<file path="config.mk">
export PLATFORM = ihp-sg13g2
export DESIGN_NAME = xbar_epoch_sched_flat
export DESIGN_NICKNAME = d
export VERILOG_FILES = /design/src/rtl/xbar_epoch_sched_pkg.sv /design/src/rtl/xbar_epoch_sched_if.sv /design/src/rtl/xbar_epoch_sched_rr_pick.sv /design/src/rtl/xbar_epoch_sched.sv /design/src/flat_wrapper.sv
export SDC_FILE = /design/constraint.sdc
export NUM_CORES = 1
export LEC_CHECK = 0
export BUFFER_PORTS_ARGS = -buffer_cell sg13g2_buf_2
export CAP_MARGIN = 40
export CORE_AREA = 22 22 133 136
export DETAILED_ROUTE_END_ITERATION = 10
export DIE_AREA = 0 0 155 158
export PLACE_DENSITY_LB_ADDON = 0.05
export SETUP_SLACK_MARGIN = 0.2
export SLEW_MARGIN = 15
export SYNTH_ARGS = -nofsm -noshare
export SYNTH_HDL_FRONTEND = slang
export SYNTH_HIERARCHICAL = 1
export SYNTH_SLANG_ARGS = --single-unit
</file>
<file path="constraint.sdc">
create_clock -name clk -period 3.1 [get_ports clk]
set_input_delay 0.31 -clock clk [delete_from_list [all_inputs] [get_ports clk]]
set_output_delay 0.31 -clock clk [all_outputs]
set_load 0.02 [all_outputs]
</file>
<file path="src/rtl/xbar_epoch_sched_pkg.sv">
// xbar_pkg: shared constants, port typedefs and scheduler FSM states for xbar_epoch_sched.
package xbar_pkg;
   localparam int N_PORTS_DEFAULT = 4;
   localparam int PORT_W = $clog2(N_PORTS_DEFAULT);
   typedef logic [PORT_W-1:0] port_idx_t;
   typedef logic [N_PORTS_DEFAULT-1:0] port_vec_t;
   typedef enum logic [1:0] {IDLE, GRANT, ACCEPT, HOLD} sched_state_e;
endpackage

</file>
<file path="src/rtl/xbar_epoch_sched_if.sv">
// xbar_epoch_sched_if: control, VOQ occupancy and match outputs of the epoch scheduler.
// Stat ports exist only when XBAR_SCHED_STATS_EN is defined.
interface xbar_epoch_sched_if #(
   parameter int N_PORTS = xbar_pkg::N_PORTS_DEFAULT,
   parameter int EPOCH_W = 8
);
   localparam int PW = $clog2(N_PORTS);
   logic sched_en;
   logic [EPOCH_W-1:0] epoch_len;
   logic [N_PORTS*N_PORTS-1:0] voq_nonempty;
   logic match_valid;
   logic epoch_start;
   logic [N_PORTS-1:0] match_in_vld;
   logic [N_PORTS*PW-1:0] match_in2out;
   logic busy;
`ifdef XBAR_SCHED_STATS_EN
   logic [PW-1:0] stat_sel;
   logic [31:0] stat_count;
   modport master (output sched_en, epoch_len, voq_nonempty, stat_sel,
                   input match_valid, epoch_start, match_in_vld, match_in2out, busy, stat_count);
   modport slave (input sched_en, epoch_len, voq_nonempty, stat_sel,
                  output match_valid, epoch_start, match_in_vld, match_in2out, busy, stat_count);
`else
   modport master (output sched_en, epoch_len, voq_nonempty,
                   input match_valid, epoch_start, match_in_vld, match_in2out, busy);
   modport slave (input sched_en, epoch_len, voq_nonempty,
                  output match_valid, epoch_start, match_in_vld, match_in2out, busy);
`endif
endinterface

</file>
<file path="src/rtl/xbar_epoch_sched_rr_pick.sv">
// rr_pick: round-robin arbiter, first set request found cyclically from ptr.
module rr_pick #(
   parameter int N = 4
) (
   input  logic [N-1:0]         req,
   input  logic [$clog2(N)-1:0] ptr,
   output logic [$clog2(N)-1:0] idx,
   output logic                 found
);
   localparam int PW = $clog2(N);
   // scan farthest first so the candidate closest to ptr overwrites the rest
   always_comb begin
      idx = '0;
      found = 1'b0;
      for (int k = N - 1; k >= 0; k--) begin
         if (req[ptr + PW'(k)]) begin
            idx = ptr + PW'(k);
            found = 1'b1;
         end
      end
   end
endmodule

</file>
<file path="src/rtl/xbar_epoch_sched.sv">
// xbar_epoch_sched: one-iteration iSLIP crossbar scheduler holding each match for an epoch.
// Define XBAR_SCHED_STATS_EN to add per-egress match counters read through stat_sel/stat_count.
module xbar_epoch_sched
   import xbar_pkg::*;
#(
   parameter int N_PORTS = N_PORTS_DEFAULT,
   parameter int EPOCH_W = 8
) (
   input logic clk,
   input logic reset,
   xbar_epoch_sched_if.slave bus
);
   localparam int PW = $clog2(N_PORTS);
   sched_state_e state;
   logic [N_PORTS*N_PORTS-1:0] req_snap;
   logic [N_PORTS-1:0][PW-1:0] g_ptr, a_ptr, g_idx, g_idx_c, acc_idx;
   logic [N_PORTS-1:0] g_vld, g_vld_c, acc_found;
   logic [EPOCH_W-1:0] hold_cnt;
   logic [N_PORTS*PW-1:0] m2o_nxt;
   for (genvar j = 0; j < N_PORTS; j++) begin : g_grant
      logic [N_PORTS-1:0] col;
      always_comb for (int i = 0; i < N_PORTS; i++) col[i] = req_snap[i*N_PORTS+j];
      rr_pick #(.N(N_PORTS)) u_pick (.req(col), .ptr(g_ptr[j]), .idx(g_idx_c[j]), .found(g_vld_c[j]));
   end
   for (genvar i = 0; i < N_PORTS; i++) begin : g_accept
      logic [N_PORTS-1:0] row;
      always_comb for (int j = 0; j < N_PORTS; j++) row[j] = g_vld[j] && (g_idx[j] == PW'(i));
      rr_pick #(.N(N_PORTS)) u_pick (.req(row), .ptr(a_ptr[i]), .idx(acc_idx[i]), .found(acc_found[i]));
   end
   always_comb begin
      m2o_nxt = '0;
      for (int i = 0; i < N_PORTS; i++) m2o_nxt[i*PW +: PW] = acc_found[i] ? acc_idx[i] : '0;
   end
   always_ff @(posedge clk or negedge reset) begin
      if (!reset) begin
         state <= IDLE;
         req_snap <= '0;
         g_ptr <= '0;
         a_ptr <= '0;
         g_vld <= '0;
         g_idx <= '0;
         hold_cnt <= '0;
         bus.match_valid <= 1'b0;
         bus.epoch_start <= 1'b0;
         bus.match_in_vld <= '0;
         bus.match_in2out <= '0;
         bus.busy <= 1'b0;
      end else begin
         case (state)
            IDLE: if (bus.sched_en) begin
               req_snap <= bus.voq_nonempty;
               bus.busy <= 1'b1;
               state <= GRANT;
            end
            GRANT: begin
               g_vld <= g_vld_c;
               g_idx <= g_idx_c;
               state <= ACCEPT;
            end
            ACCEPT: begin
               bus.match_in_vld <= acc_found;
               bus.match_in2out <= m2o_nxt;
               bus.match_valid <= 1'b1;
               bus.epoch_start <= 1'b1;
               hold_cnt <= (bus.epoch_len == '0) ? EPOCH_W'(1) : bus.epoch_len;
               // each egress grants one ingress, so at most one accepted pair touches g_ptr[j]
               for (int i = 0; i < N_PORTS; i++) begin
                  if (acc_found[i]) begin
                     a_ptr[i] <= acc_idx[i] + PW'(1);
                     g_ptr[acc_idx[i]] <= PW'(i + 1);
                  end
               end
               state <= HOLD;
            end
            HOLD: begin
               bus.epoch_start <= 1'b0;
               hold_cnt <= hold_cnt - EPOCH_W'(1);
               if (hold_cnt == EPOCH_W'(1)) begin
                  bus.match_valid <= 1'b0;
                  bus.match_in_vld <= '0;
                  bus.match_in2out <= '0;
                  bus.busy <= bus.sched_en;
                  req_snap <= bus.sched_en ? bus.voq_nonempty : req_snap;
                  state <= bus.sched_en ? GRANT : IDLE;
               end
            end
            default: state <= IDLE;
         endcase
      end
   end
`ifdef XBAR_SCHED_STATS_EN
   logic [N_PORTS-1:0] out_hit;
   logic [31:0] stat_cnt [N_PORTS];
   always_comb begin
      out_hit = '0;
      for (int i = 0; i < N_PORTS; i++) if (acc_found[i]) out_hit[acc_idx[i]] = 1'b1;
   end
   always_ff @(posedge clk or negedge reset) begin
      if (!reset) begin
         for (int j = 0; j < N_PORTS; j++) stat_cnt[j] <= '0;
         bus.stat_count <= '0;
      end else begin
         for (int j = 0; j < N_PORTS; j++)
            if (state == ACCEPT && out_hit[j] && stat_cnt[j] != '1) stat_cnt[j] <= stat_cnt[j] + 32'd1;
         bus.stat_count <= stat_cnt[bus.stat_sel];
      end
   end
`endif
endmodule
</file>
<file path="src/flat_wrapper.sv">
// flat-port wrapper written by rule: the top's interface ports become plain ports
module xbar_epoch_sched_flat import xbar_pkg::*;
#(
   parameter int N_PORTS = N_PORTS_DEFAULT,
   parameter int EPOCH_W = 8
)
  (clk, reset, bus_sched_en, bus_epoch_len, bus_voq_nonempty, bus_match_valid, bus_epoch_start, bus_match_in_vld, bus_match_in2out, bus_busy);
  xbar_epoch_sched_if #(.N_PORTS(N_PORTS), .EPOCH_W(EPOCH_W)) bus_i ();
  input logic clk;
  input logic reset;
  input wire logic [$bits(bus_i.sched_en)-1:0] bus_sched_en;
  input wire logic [$bits(bus_i.epoch_len)-1:0] bus_epoch_len;
  input wire logic [$bits(bus_i.voq_nonempty)-1:0] bus_voq_nonempty;
  output wire logic [$bits(bus_i.match_valid)-1:0] bus_match_valid;
  output wire logic [$bits(bus_i.epoch_start)-1:0] bus_epoch_start;
  output wire logic [$bits(bus_i.match_in_vld)-1:0] bus_match_in_vld;
  output wire logic [$bits(bus_i.match_in2out)-1:0] bus_match_in2out;
  output wire logic [$bits(bus_i.busy)-1:0] bus_busy;
  assign bus_i.sched_en = bus_sched_en;
  assign bus_i.epoch_len = bus_epoch_len;
  assign bus_i.voq_nonempty = bus_voq_nonempty;
  assign bus_match_valid = bus_i.match_valid;
  assign bus_epoch_start = bus_i.epoch_start;
  assign bus_match_in_vld = bus_i.match_in_vld;
  assign bus_match_in2out = bus_i.match_in2out;
  assign bus_busy = bus_i.busy;
  xbar_epoch_sched #(.N_PORTS(N_PORTS), .EPOCH_W(EPOCH_W)) u_core (.clk(clk), .reset(reset), .bus(bus_i));
endmodule
</file>
# Word-level counts from Yosys, hierarchy flattened
# Index checks and enable logic that the tools add are counted.
# op_classes
reduce_logical,36
eq_ne,18
bitwise,9
add_sub_neg,29
muxes,166
magnitude_cmp,40
# ops
operator,n
< comparator 2 x 3 -> 1 bit (second input constant),36
2-to-1 mux 2 bit,42
2-to-1 mux 8 bit,9
2-to-1 mux 1 bit,68
binary-select mux 1 bit (select 2 bit),32
adder 2 bit (second input constant),16
2-to-1 mux 16 bit,2
one-hot mux 16 bit (2 select lines),1
one-hot mux 8 bit (2 select lines),2
adder 2 x 1 -> 2 bit (second input constant),12
equality test 2 bit (second input constant),10
logical AND 1 bit,20
demux 2 bit (select 2 bit),4
AND reduction 2 bit,7
equality test 2 x 1 -> 1 bit (second input constant),5
zero test 2 bit,5
AND 4 bit,2
AND 8 bit,1
equality test 8 x 1 -> 1 bit (second input constant),1
>= comparator 2 x 1 -> 1 bit (second input constant),4
zero test 8 bit,1
NOT 4 bit,2
NOT 8 bit,1
bitwise OR 4 bit,2
10 further kinds,13
# totals
out_inout_bits,15
wordCells,319
inputBits,27
register_bits,69

# Logic depth before layout (Yosys ltp)
# Gate-level depths: netlist of the first run.
# logic_depth
depth_word,24
depth_mapped,9
mapped_depth_nobuf,9

# Cells and area by module
# Netlist of the first run, hierarchy kept.
# modules_own_cells
module,n_inst,cells_each,seq_area_each_um2,area_each_um2
xbar_epoch_sched,1,415,3380.2,6663.5
rr_pick,8,13,0.0,134.3

# Worst setup path after synthesis of the first run
# Ideal clock, no wire load.
# synth_timing
path_kind,register to register
from,reg u_core.g_vld[3]
to,reg u_core/g_ptr[5] (netlist name)
path_stages_with_launch,9
setup_slack_ns,1.650
synth_period_minus_slack_ns,1.450
path_buffers,0
t_required_ns,2.980
arrival_ns,1.330
setup_ns,0.120
cell_sequence,dfrbpq_1 > inv_1 > nor3_1 > nand3b_1 > o21ai_1 > a221oi_1 > nand3b_1 > a21o_1 > a21o_1
# synth_lines
element,line_no,text
from (decl),xbar_epoch_sched.sv:17,"logic [N_PORTS-1:0] g_vld, g_vld_c, acc_found;"
from (signal assigned),xbar_epoch_sched.sv:56,g_vld <= g_vld_c;
"to (signal, indexed assignment)",xbar_epoch_sched.sv:70,g_ptr[acc_idx[i]] <= PW'(i + 1);
to (decl),xbar_epoch_sched.sv:16,"logic [N_PORTS-1:0][PW-1:0] g_ptr, a_ptr, g_idx, g_idx_c, acc_idx;"

==> results of run 1 <==
==> layout make-up <==
class / count / area, sq um
Multi-Input combinational cell: 395 / 3940
Fill cell: 593 / 3510
Sequential cell: 69 / 3380
Timing Repair Buffer: 87 / 706
Clock buffer: 17 / 392
Inverter: 31 / 169
Clock inverter: 11 / 59.9
==> power by group through the flow <==
stage	Combinational [uW]	Sequential [uW]	Clock (uW)
2_1_floorplan	1120	2000	0
3_3_place_gp	1460	2020	0
3_5_place_dp	1500	2050	0
4_1_cts	1520	2040	664
5_1_grt	1690	2080	704
6_report	1530	2040	655
==> routing by layer <==
| layer | track usage, % | up-vias |
|---|---|---|
| Metal1 | - | 2112 |
| Metal2 | 23.5 | 1860 |
| Metal3 | 12.8 | 183 |
| Metal4 | 0.212 | 0 |
| Metal5 | 0 | - |
==> kinds of logic (layout without fill, tap and decap cells) <==
logic type      count (synthesis)  after routing
xor+xnor                        4              4
simple gates                  232            232
buf+inv                        55            146
mux                             8              8
compound gates                151            151
flops                          69             69
==> how the worst max path moves through the flow <==
stage / startpoint / to / cells past startpoint / slack (ns)
after floorplan: u_core/g_vld[3] / u_core/g_ptr[5] / 8 / 1.65
after global placement: u_core/g_vld[3] / u_core/g_ptr[6] / 9 / 1.42
after detailed placement: u_core/g_vld[3] / u_core/g_ptr[2] / 9 / 1.33
after CTS: u_core/g_vld[3] / u_core/g_ptr[2] / 9 / 1.31
after global routing: u_core/g_vld[3] / u_core/g_ptr[2] / 9 / 1.11
final: u_core/g_vld[3] / u_core/g_ptr[2] / 9 / 1.24
==> metrics by stage <==
stage	instance area (sq um)	setup slack (ns)
2_1_floorplan	7740	1.65
3_3_place_gp	8200	1.42
3_5_place_dp	8200	1.33
4_1_cts	8650	1.31
5_1_grt	8650	1.11
6_report	8650	1.24
==> worst min-delay path: stages <==
cell and delay, ns:
buf_2 0.06, a22oi_1 0.05, nand3_1 0.04
==> registers in the layout (all words and copies together), names as in the netlist <==
| name | cells |
|---|---|
| u_core/a_ptr | 8 |
| u_core/bus.busy | 1 |
| u_core/bus.epoch_start | 1 |
| u_core/bus.match_in2out | 8 |
| u_core/bus.match_in_vld | 4 |
| u_core/bus.match_valid | 1 |
| u_core/g_idx | 8 |
| u_core/g_ptr | 8 |
| u_core/g_vld | 4 |
| u_core/hold_cnt | 8 |
| u_core/req_snap | 16 |
| u_core/state | 2 |
==> layout by cell type, fill, tap and decap left out <==
cell and n:
inv_1 42, and2_1 24, and3_1 5, nor4_2 1
or2_1 1, nor2_2 1, nor2b_1 19, nor2_1 27
nand3b_1 14, buf_2 41, dfrbpq_1 69, buf_4 1
nor3_1 9, nand4_1 17, nand2b_1 25, buf_8 16
nor4_1 3, xnor2_1 4, mux2_1 8, buf_1 46
a21o_1 10, or4_2 8, a21oi_2 1, a221oi_1 19
nand3_1 51, o21ai_1 79, a22oi_1 22, nand2_1 27
a21oi_1 20
==> impl_metrics.tcl, run 1 <==
set metrics [dict create \
    outcome "finished with violations" \
    violations "max-fanout violations" \
    timing.rr.end "u_core/g_ptr[2]" \
    drv_slew 0 \
    drv_fanout 1 \
    fin_crit_sh_pct 60.1 \
    root_buffer "buf_4" \
    drt_iter0_drc 291 \
    finalWirelength_um 15300 \
    power_uw 4220 \
    die_w_um 155 \
    viasPerCell 6.81 \
    critPathTopFamily "compound AO/OA/AOI/OAI gates" \
    dr_total_vias 4155 \
    yosysUniqueCellTypes 29 \
    clk_pin_slew_ns 0.03 \
    nNetsFinal 628 \
    grt_pass1_wl_um 24300 \
    synth_comb_area_leader "simple AND/OR/NAND/NOR gates" \
    peakVddDrop_mv 4.46 \
    critical_path_arrival_ns 2.08 \
    pwr-share-seq_pct 48.3 \
    synth_xor_area_share_pct 0.750 \
    synth-compound-area-share_pct 20.1 \
    cts_buffers 17 \
    syn_inst 519 \
    grt_max_degree 17 \
    synthMuxAreaShare_pct 1.88 \
    fin_cells 610 \
    fin_hold_ws_ns 0.185 \
    path_buf_inv 1 \
    tap_cells 0 \
    dp_cells 582 \
    finalHoldViolations 0 \
    min_period_ns 1.86 \
    critPathKind "reg2reg" \
    grt_overflow 0 \
    dp_hpwl_um 11600 \
    worstSetupEndpointType "flop" \
    insertion_delay_ns 0.34 \
    comb_power_share_pct 36.2 \
    hold_start "bus_epoch_len[4]" \
    ys_seq_elements 69 \
    synth-simple-area-share_pct 28.2 \
    whs_path_depth 3 \
    cts_hold_buf 0 \
    yosys_most_used_dff "dfrbpq_1" \
    htree_levels 4 \
    wl_metal2_um 7930 \
    finish.utilization_pct 71.2 \
    postCtsResizedCells 0 \
    switching_share_pct 34.0 \
    drive_gt1_share_pct 11.3 \
    ioPinCount 42 \
    drc 0 \
    fin_skew_ns 0.00556 \
    wl_per_cell_um 25.1 \
    synth_top_area_share_pct 43.7 \
    p_leak_uw 0.267 \
    yosysSeqAreaShare_pct 43.7 \
    setup-tns-final_ns 0 \
    grt_pass1_vias 3982 \
    clock_sinks 69 \
    synth_warnings 12 \
    start_util_pct 63.7 \
    intPower_uw 2790 \
    power_density_nw_per_um2 488 \
    io_buffers 41 \
    whs_endpoint "u_core/hold_cnt[4]" \
    syn_area_per_cell_sq_um 14.9 \
    post-cts-setup-buffers 0 \
    die_y_um 158 \
    r2r_start "u_core/g_vld[3]" \
    slew_headroom_pct 76.4 \
    synth.cell_area_sq_um 7740 \
    cap_violations 0 \
    antenna_found_initial 0 \
    cp_slowest_cell "a221oi_1" \
    grtUsageTotal_pct 8.75 \
    worst_pin_slew_ns 0.591 \
    cp_max_fo 6 \
    synth_top_area_cell "dfrbpq_1" \
    hold_class "in2reg" \
    fmax_mhz 537 \
    required_ns 3.32 \
    place.gp.congestion 0.509 \
    dr.max_layer_used "Metal4" \
    clk_path_buf_depth 2 \
    r2r_slack_ns 1.24 \
    start_kind "flop" \
    wl_metal4_um 965 \
    final_antenna_net_count 0 \
    path_cells "inv_1 > nor3_1 > nand2b_1 > o21ai_1 > a221oi_1 > nand2_1 > o21ai_1 > a21oi_1 > a21oi_1" \
    core_sq_um 12200 \
    synthTopCellsByArea "dfrbpq_1, o21ai_1, nand3_1" \
    rows 29 \
    metal3_length_um 6430 \
    setup_viol 0 \
    dieArea_sq_um 24500 \
    dr.pass1.iters 4 \
    cpPeakStageDelay_ns 0.46 \
    p_sw_uw 1430 \
    yosysMostFrequentCell "o21ai_1" \
    rsz0062_at_grt "no" \
    synthToLayoutAreaGrowth_pct 11.8 \
    r2r_cells 9 \
    synth_nets 546 \
    cts_tree "done" \
    power_frac_clock_pct 15.5 \
    synth_commonest_cells "o21ai_1, dfrbpq_1, nand3_1, inv_1" \
    antenna-diode-count 0 \
]
Note: power is estimated with default switching activity, not from simulation.
==> run 2: changes to the inputs <==
--- a/config.mk
+++ b/config.mk
@@ -7,9 +7,9 @@
 export LEC_CHECK = 0
 export BUFFER_PORTS_ARGS = -buffer_cell sg13g2_buf_2
 export CAP_MARGIN = 40
-export CORE_AREA = 22 22 133 136
+export CORE_AREA = 22 22 137 140
 export DETAILED_ROUTE_END_ITERATION = 10
-export DIE_AREA = 0 0 155 158
+export DIE_AREA = 0 0 159 162
 export PLACE_DENSITY_LB_ADDON = 0.05
 export SETUP_SLACK_MARGIN = 0.2
 export SLEW_MARGIN = 15
==> constraint.sdc (replaced) <==
create_clock -name clk -period 1.9 [get_ports clk]
set_input_delay 0.19 -clock clk [delete_from_list [all_inputs] [get_ports clk]]
set_output_delay 0.19 -clock clk [all_outputs]
set_load 0.02 [all_outputs]
==> run 2 against run 1 <==
The flow still finishes with violations (max-fanout violations); maximum frequency up 18%; die area up 5.2%; flip-flop and latch count unchanged; non-clock buffer count up 22; first-iteration DRC count down 9.3%; core utilization down 5.6 points; worst hold slack worse by 0.11 ns; highest routed layer unchanged.
==> impl_metrics.tcl, run 2 (synthesized netlist as in run 1, its figures left out) <==
set metrics [dict create \
    grt_max_degree 17 \
    cts_hold_buf 0 \
    whs_path_depth 3 \
    tap_cells 0 \
    nNetsFinal 650 \
    start_kind "flop" \
    dieArea_sq_um 25800 \
    cp_max_fo 6 \
    drt_iter0_drc 264 \
    worst_pin_slew_ns 0.368 \
    power_density_nw_per_um2 800 \
    use_metal3_pct 12.0 \
    metal3_length_um 6630 \
    final_antenna_net_count 0 \
    comb_power_share_pct 37.9 \
    switching_share_pct 34.0 \
    synthToLayoutAreaGrowth_pct 14.0 \
    postCtsResizedCells 0 \
    p_leak_uw 0.332 \
    outcome "finished with violations" \
    rows 31 \
    fmax_mhz 632 \
    root_buffer "buf_4" \
    required_ns 2.11 \
    place.gp.congestion 0.501 \
    wl_metal2_um 8150 \
    largest_reg_flops 16 \
    grtUsageTotal_pct 8.04 \
    cts_tree "done" \
    p_sw_uw 2400 \
    insertion_delay_ns 0.33 \
    wl_metal4_um 730 \
    rsz0062_at_grt "no" \
    hold_class "in2reg" \
    core_sq_um 13400 \
    seqCellArea_sq_um 3380 \
    antenna_found_initial 0 \
    grt_pass1_vias 4043 \
    layout.cells.most_common "o21ai_1" \
    antenna-diode-count 0 \
    fin_area_sq_um 8820 \
    slew_headroom_pct 85.3 \
    die_y_um 162 \
    peakVddDrop_mv 12.0 \
    critical_path_arrival_ns 1.80 \
    drv_fanout 1 \
    wl_per_cell_um 24.5 \
    start_util_pct 57.6 \
    min_period_ns 1.58 \
    fillers 711 \
    intPower_uw 4650 \
    clock_sinks 69 \
    io_buffers 41 \
    grt_pass1_wl_um 24300 \
    htree_levels 4 \
    clk_path_buf_depth 2 \
    ioPinCount 42 \
    viasPerCell 6.65 \
    dr_total_vias 4205 \
    power_frac_clock_pct 15.1 \
    pwr-share-seq_pct 47.0 \
    fin_skew_ns 0.00520 \
    multi_input_area_sq_um 3940 \
    largest-register "u_core/req_snap" \
    clk_pin_slew_ns 0.03 \
    setup-tns-final_ns 0 \
    drive_gt1_share_pct 11.7 \
    fin_crit_sh_pct 83.3 \
    grt_overflow 0 \
    violations "max-fanout violations" \
    top_usage_layer "Metal2" \
    finalHoldViolations 0 \
    power_uw 7050 \
    critPathKind "reg2reg" \
    mostFrequentLayoutCells "o21ai_1, dfrbpq_1, buf_1" \
    post-cts-setup-buffers 0 \
    dr.pass1.iters 6 \
    worstSetupEndpointType "flop" \
    cap_violations 0 \
    gr-usage-metal4_pct 0.287 \
    r2r_slack_ns 0.32 \
    cts_buffers 17 \
    dp_hpwl_um 11800 \
    r2r_cells 9 \
    drc 0 \
    drv_slew 0 \
    placed_area_sq_um 8290 \
    die_w_um 159 \
    gr-usage-metal2_pct 21.0 \
    setup_viol 0 \
    finalWirelength_um 15500 \
]
-- run 2: path summary, 6_finish.rpt --
kind / to / startpoint
setup / recovery: u_core/g_ptr[3] / u_core/g_idx[6]
min in group asynchronous: u_core/req_snap[13] / reset
setup reg to reg: u_core/g_ptr[3] / u_core/g_idx[6]
hold / removal: u_core/hold_cnt[3] / bus_epoch_len[3]
max in group asynchronous: u_core/bus.match_in2out[6] / reset
hold reg to reg: u_core/bus.match_in2out[1] / u_core/bus.match_in2out[1]
-- run 2: worst max-delay path, stage by stage, from the launching register on --
cell and delay [ns]:
dfrbpq_1 0.19, inv_1 0.07, and3_1 0.20, nand2b_1 0.10, o21ai_1 0.05, a221oi_1 0.29, nand3b_1 0.25, and2_1 0.13
nor3_1 0.10, a21o_1 0.09
-- run 2: layer usage --
metal | up-vias | part of all wire (%)
Metal3 | 123 | 43
Metal4 | 0 | 4.7
Metal1 | 2164 | -
Metal5 | - | 0
Metal2 | 1918 | 53
-- run 2: area by class of cell --
class                      instances  share of cell area (%)
inverter                          31                    1.91
sequential                        69                    38.3
clock buffer                      17                    4.44
multi-input combinational        395                    44.7
timing repair buffer             109                    9.92
clock inverter                    11                   0.679
-- run 2: stage by stage --
| step | instances | utilization [%] | hold slack [ns] | setup slack, ns |
|---|---|---|---|---|
| 6_report | 632 | 65.6 | 0.0746 | 0.318 |
| 5_1_grt | 632 | 65.6 | 0.0562 | 0.192 |
| 4_1_cts | 622 | 65.0 | 0.0594 | 0.208 |
| 3_5_place_dp | 594 | 61.6 | 0.291 | 0.236 |
| 3_3_place_gp | 594 | 61.6 | 0.289 | 0.294 |
| 2_1_floorplan | 519 | - | 0.287 | 0.450 |
-- run 2: power groups by stage --
| stage | Clock (uW) | Sequential [uW] | Combinational (uW) |
|---|---|---|---|
| final | 1070 | 3310 | 2680 |
| after floorplan | 0 | 3260 | 1830 |
| after CTS | 1090 | 3310 | 2550 |
| after global routing | 1150 | 3370 | 2960 |
| after detailed placement | 0 | 3330 | 2530 |
| after global placement | 0 | 3290 | 2460 |
==> run 3: changes to the inputs <==
==> constraint.sdc (replaced) <==
create_clock -name clk -period 1.51 [get_ports clk]
set_input_delay 0.151 -clock clk [delete_from_list [all_inputs] [get_ports clk]]
set_output_delay 0.151 -clock clk [all_outputs]
set_load 0.02 [all_outputs]
==> run 3 against run 2 <==
The run still ends with max-fanout violations unresolved; largest power group unchanged; clock skew about the same; non-clock buffer count increased by 28; cell area increased by 4.3%; power increased by 30%; wire length increased by 3.2%; critical path depth increased by 1; register-to-register slack got worse by 0.21 ns; count of clock-buffer cells in the layout increased by 4; worst hold slack got worse by 0.046 ns; setup slack got worse by 0.21 ns; clock power increased by 29%; largest cell class unchanged; first-iteration DRC count increased by 6.8%; highest routed layer unchanged.
==> impl_metrics.tcl, run 3 (synthesized netlist as in run 1, its figures left out) <==
set metrics [dict create \
    drv_fanout 1 \
    die_w_um 159 \
    tap_cells 0 \
    drc 0 \
    drt_iter0_drc 282 \
    p_leak_uw 0.315 \
    htree_levels 4 \
    slew_headroom_pct 85.5 \
    setup_slack_ns 0.106 \
    start_kind "flop" \
    outcome "finished with violations" \
    fin_crit_sh_pct 93.0 \
    start_util_pct 57.6 \
    wl_per_cell_um 24.1 \
    critPathTopFamily "compound AO/OA/AOI/OAI gates" \
    clock_sinks 69 \
    drv_slew 0 \
    hold_class "in2reg" \
    drive_gt1_share_pct 17.5 \
    synthToLayoutAreaGrowth_pct 18.9 \
    largest_reg_flops 16 \
    use_metal3_pct 12.0 \
    grt_max_degree 17 \
    cts_buffers 17 \
    clk_pin_slew_ns 0.03 \
    fin_skew_ns 0.00564 \
    final_antenna_net_count 0 \
    dieArea_sq_um 25800 \
    largest-register "u_core/req_snap" \
    r2r_cells 10 \
    required_ns 1.72 \
    root_buffer "buf_4" \
    path_buf_inv 3 \
    dp_cells 602 \
    violations "max-fanout violations" \
    gr-usage-metal4_pct 0.0897 \
    critPathLaunch "u_core/g_idx[6]" \
    path_cells "buf_1 > nor3_2 > buf_2 > nand3b_1 > o21ai_1 > a221oi_1 > buf_2 > nand3b_1 > a21o_1 > a21o_1" \
    worstSetupEndpoint "u_core/g_ptr[5]" \
    dr_total_vias 4365 \
    fillers 682 \
    io_buffers 41 \
    gr-usage-metal2_pct 23.3 \
    min_period_ns 1.40 \
    r2r_start "u_core/g_idx[6]" \
    cpPeakStageDelay_ns 0.19 \
    nNetsFinal 678 \
    clk_path_buf_depth 2 \
    power_density_nw_per_um2 997 \
    grtUsageTotal_pct 8.46 \
    grt_overflow 0 \
    r2r_slack_ns 0.11 \
    place.gp.congestion 0.510 \
    fin_cells 664 \
    finalWirelength_um 16000 \
    post-place-ws_ns 0.00692 \
    die_y_um 162 \
    cts_hold_buf 0 \
    grt_pass1_vias 4157 \
    antenna_found_initial 0 \
    grt_pass1_wl_um 25600 \
    core_sq_um 13400 \
    power_uw 9170 \
    fin_hold_ws_ns 0.0284 \
    critical_path_arrival_ns 1.62 \
    dr.pass1.iters 4 \
    setup-tns-final_ns 0 \
    cp_num_cells 10 \
    timing.rr.end "u_core/g_ptr[5]" \
    mostFrequentLayoutCells "buf_1, o21ai_1, dfrbpq_1" \
    cp_slowest_cell "dfrbpq_2" \
    ioPinCount 42 \
    top_usage_layer "Metal2" \
    setup_viol 0 \
    worst_pin_slew_ns 0.364 \
    critPathKind "reg2reg" \
    finalHoldViolations 0 \
    fmax_mhz 712 \
    cp_max_fo 4 \
    worstSetupEndpointType "flop" \
    dp_hpwl_um 11900 \
    cts_tree "done" \
    insertion_delay_ns 0.33 \
    rows 31 \
    antenna-diode-count 0 \
    viasPerCell 6.57 \
    peakVddDrop_mv 10.9 \
    cap_violations 0 \
    rsz0062_at_grt "yes" \
]
run 3: changes by cell type in the layout (fill, tap and decap cells not counted), sizes merged:
| cell | before | now |
|---|---|---|
| buf | 126 | 158 |
run 3: through the flow:
stage / instance area (sq um) / utilization, %
after CTS: 9090 / 67.6
after detailed placement: 8380 / 62.3
after global placement: 8380 / 62.3
final: 9200 / 68.4
after floorplan: 7770 / -
after global routing: 9200 / 68.4
run 3: worst min-delay path by stage:
stage / from / to / slack (ns) / cells past startpoint
3_5_place_dp: u_core/bus.match_in2out[3] / u_core/bus.match_in2out[3] / 0.29 / 2
3_3_place_gp: u_core/bus.match_in_vld[2] / u_core/bus.match_in_vld[2] / 0.29 / 2
2_1_floorplan: reset / u_core/a_ptr[0] / 0.25 / 0
5_1_grt: bus_epoch_len[2] / u_core/hold_cnt[2] / 0.01 / 3
6_report: bus_epoch_len[3] / u_core/hold_cnt[3] / 0.03 / 3
4_1_cts: bus_epoch_len[2] / u_core/hold_cnt[2] / 0.02 / 3
run 3: what timing repair did:
item	in CTS	in global routing
resized for setup	16	16
setup buffers	22	8
hold endpoints to repair	0	0
pin swaps	16	17
endpoints found under the setup margin	16	32
run 3: report_power, final:
part / total (uW) / internal (uW) / switching, uW
Combinational: 3590 / 1650 / 1940
Clock: 1380 / 849 / 534
Sequential: 4200 / 3560 / 644
Total: 9170 / 6050 / 3110
run 3: routing by layer:
metal / routed length, um / up-vias
Metal1: - / 2220
Metal2: 8820 / 1978
Metal3: 6390 / 167
Metal4: 786 / 0
Metal5: 0 / -
run 3: cell type report:
class / instances / area (sq um) / share of cell area, %
Timing Repair Buffer: 137 / 1130 / 12.2
Clock buffer: 21 / 421 / 4.58
Multi-Input combinational cell: 395 / 4030 / 43.8
Clock inverter: 11 / 59.9 / 0.651
Inverter: 31 / 178 / 1.93
Sequential cell: 69 / 3390 / 36.8
run 3: worst min-delay path, cell delays in order:
cell,delay (ns)
buf_2,0.07
o21ai_1,0.09
a21oi_1,0.03
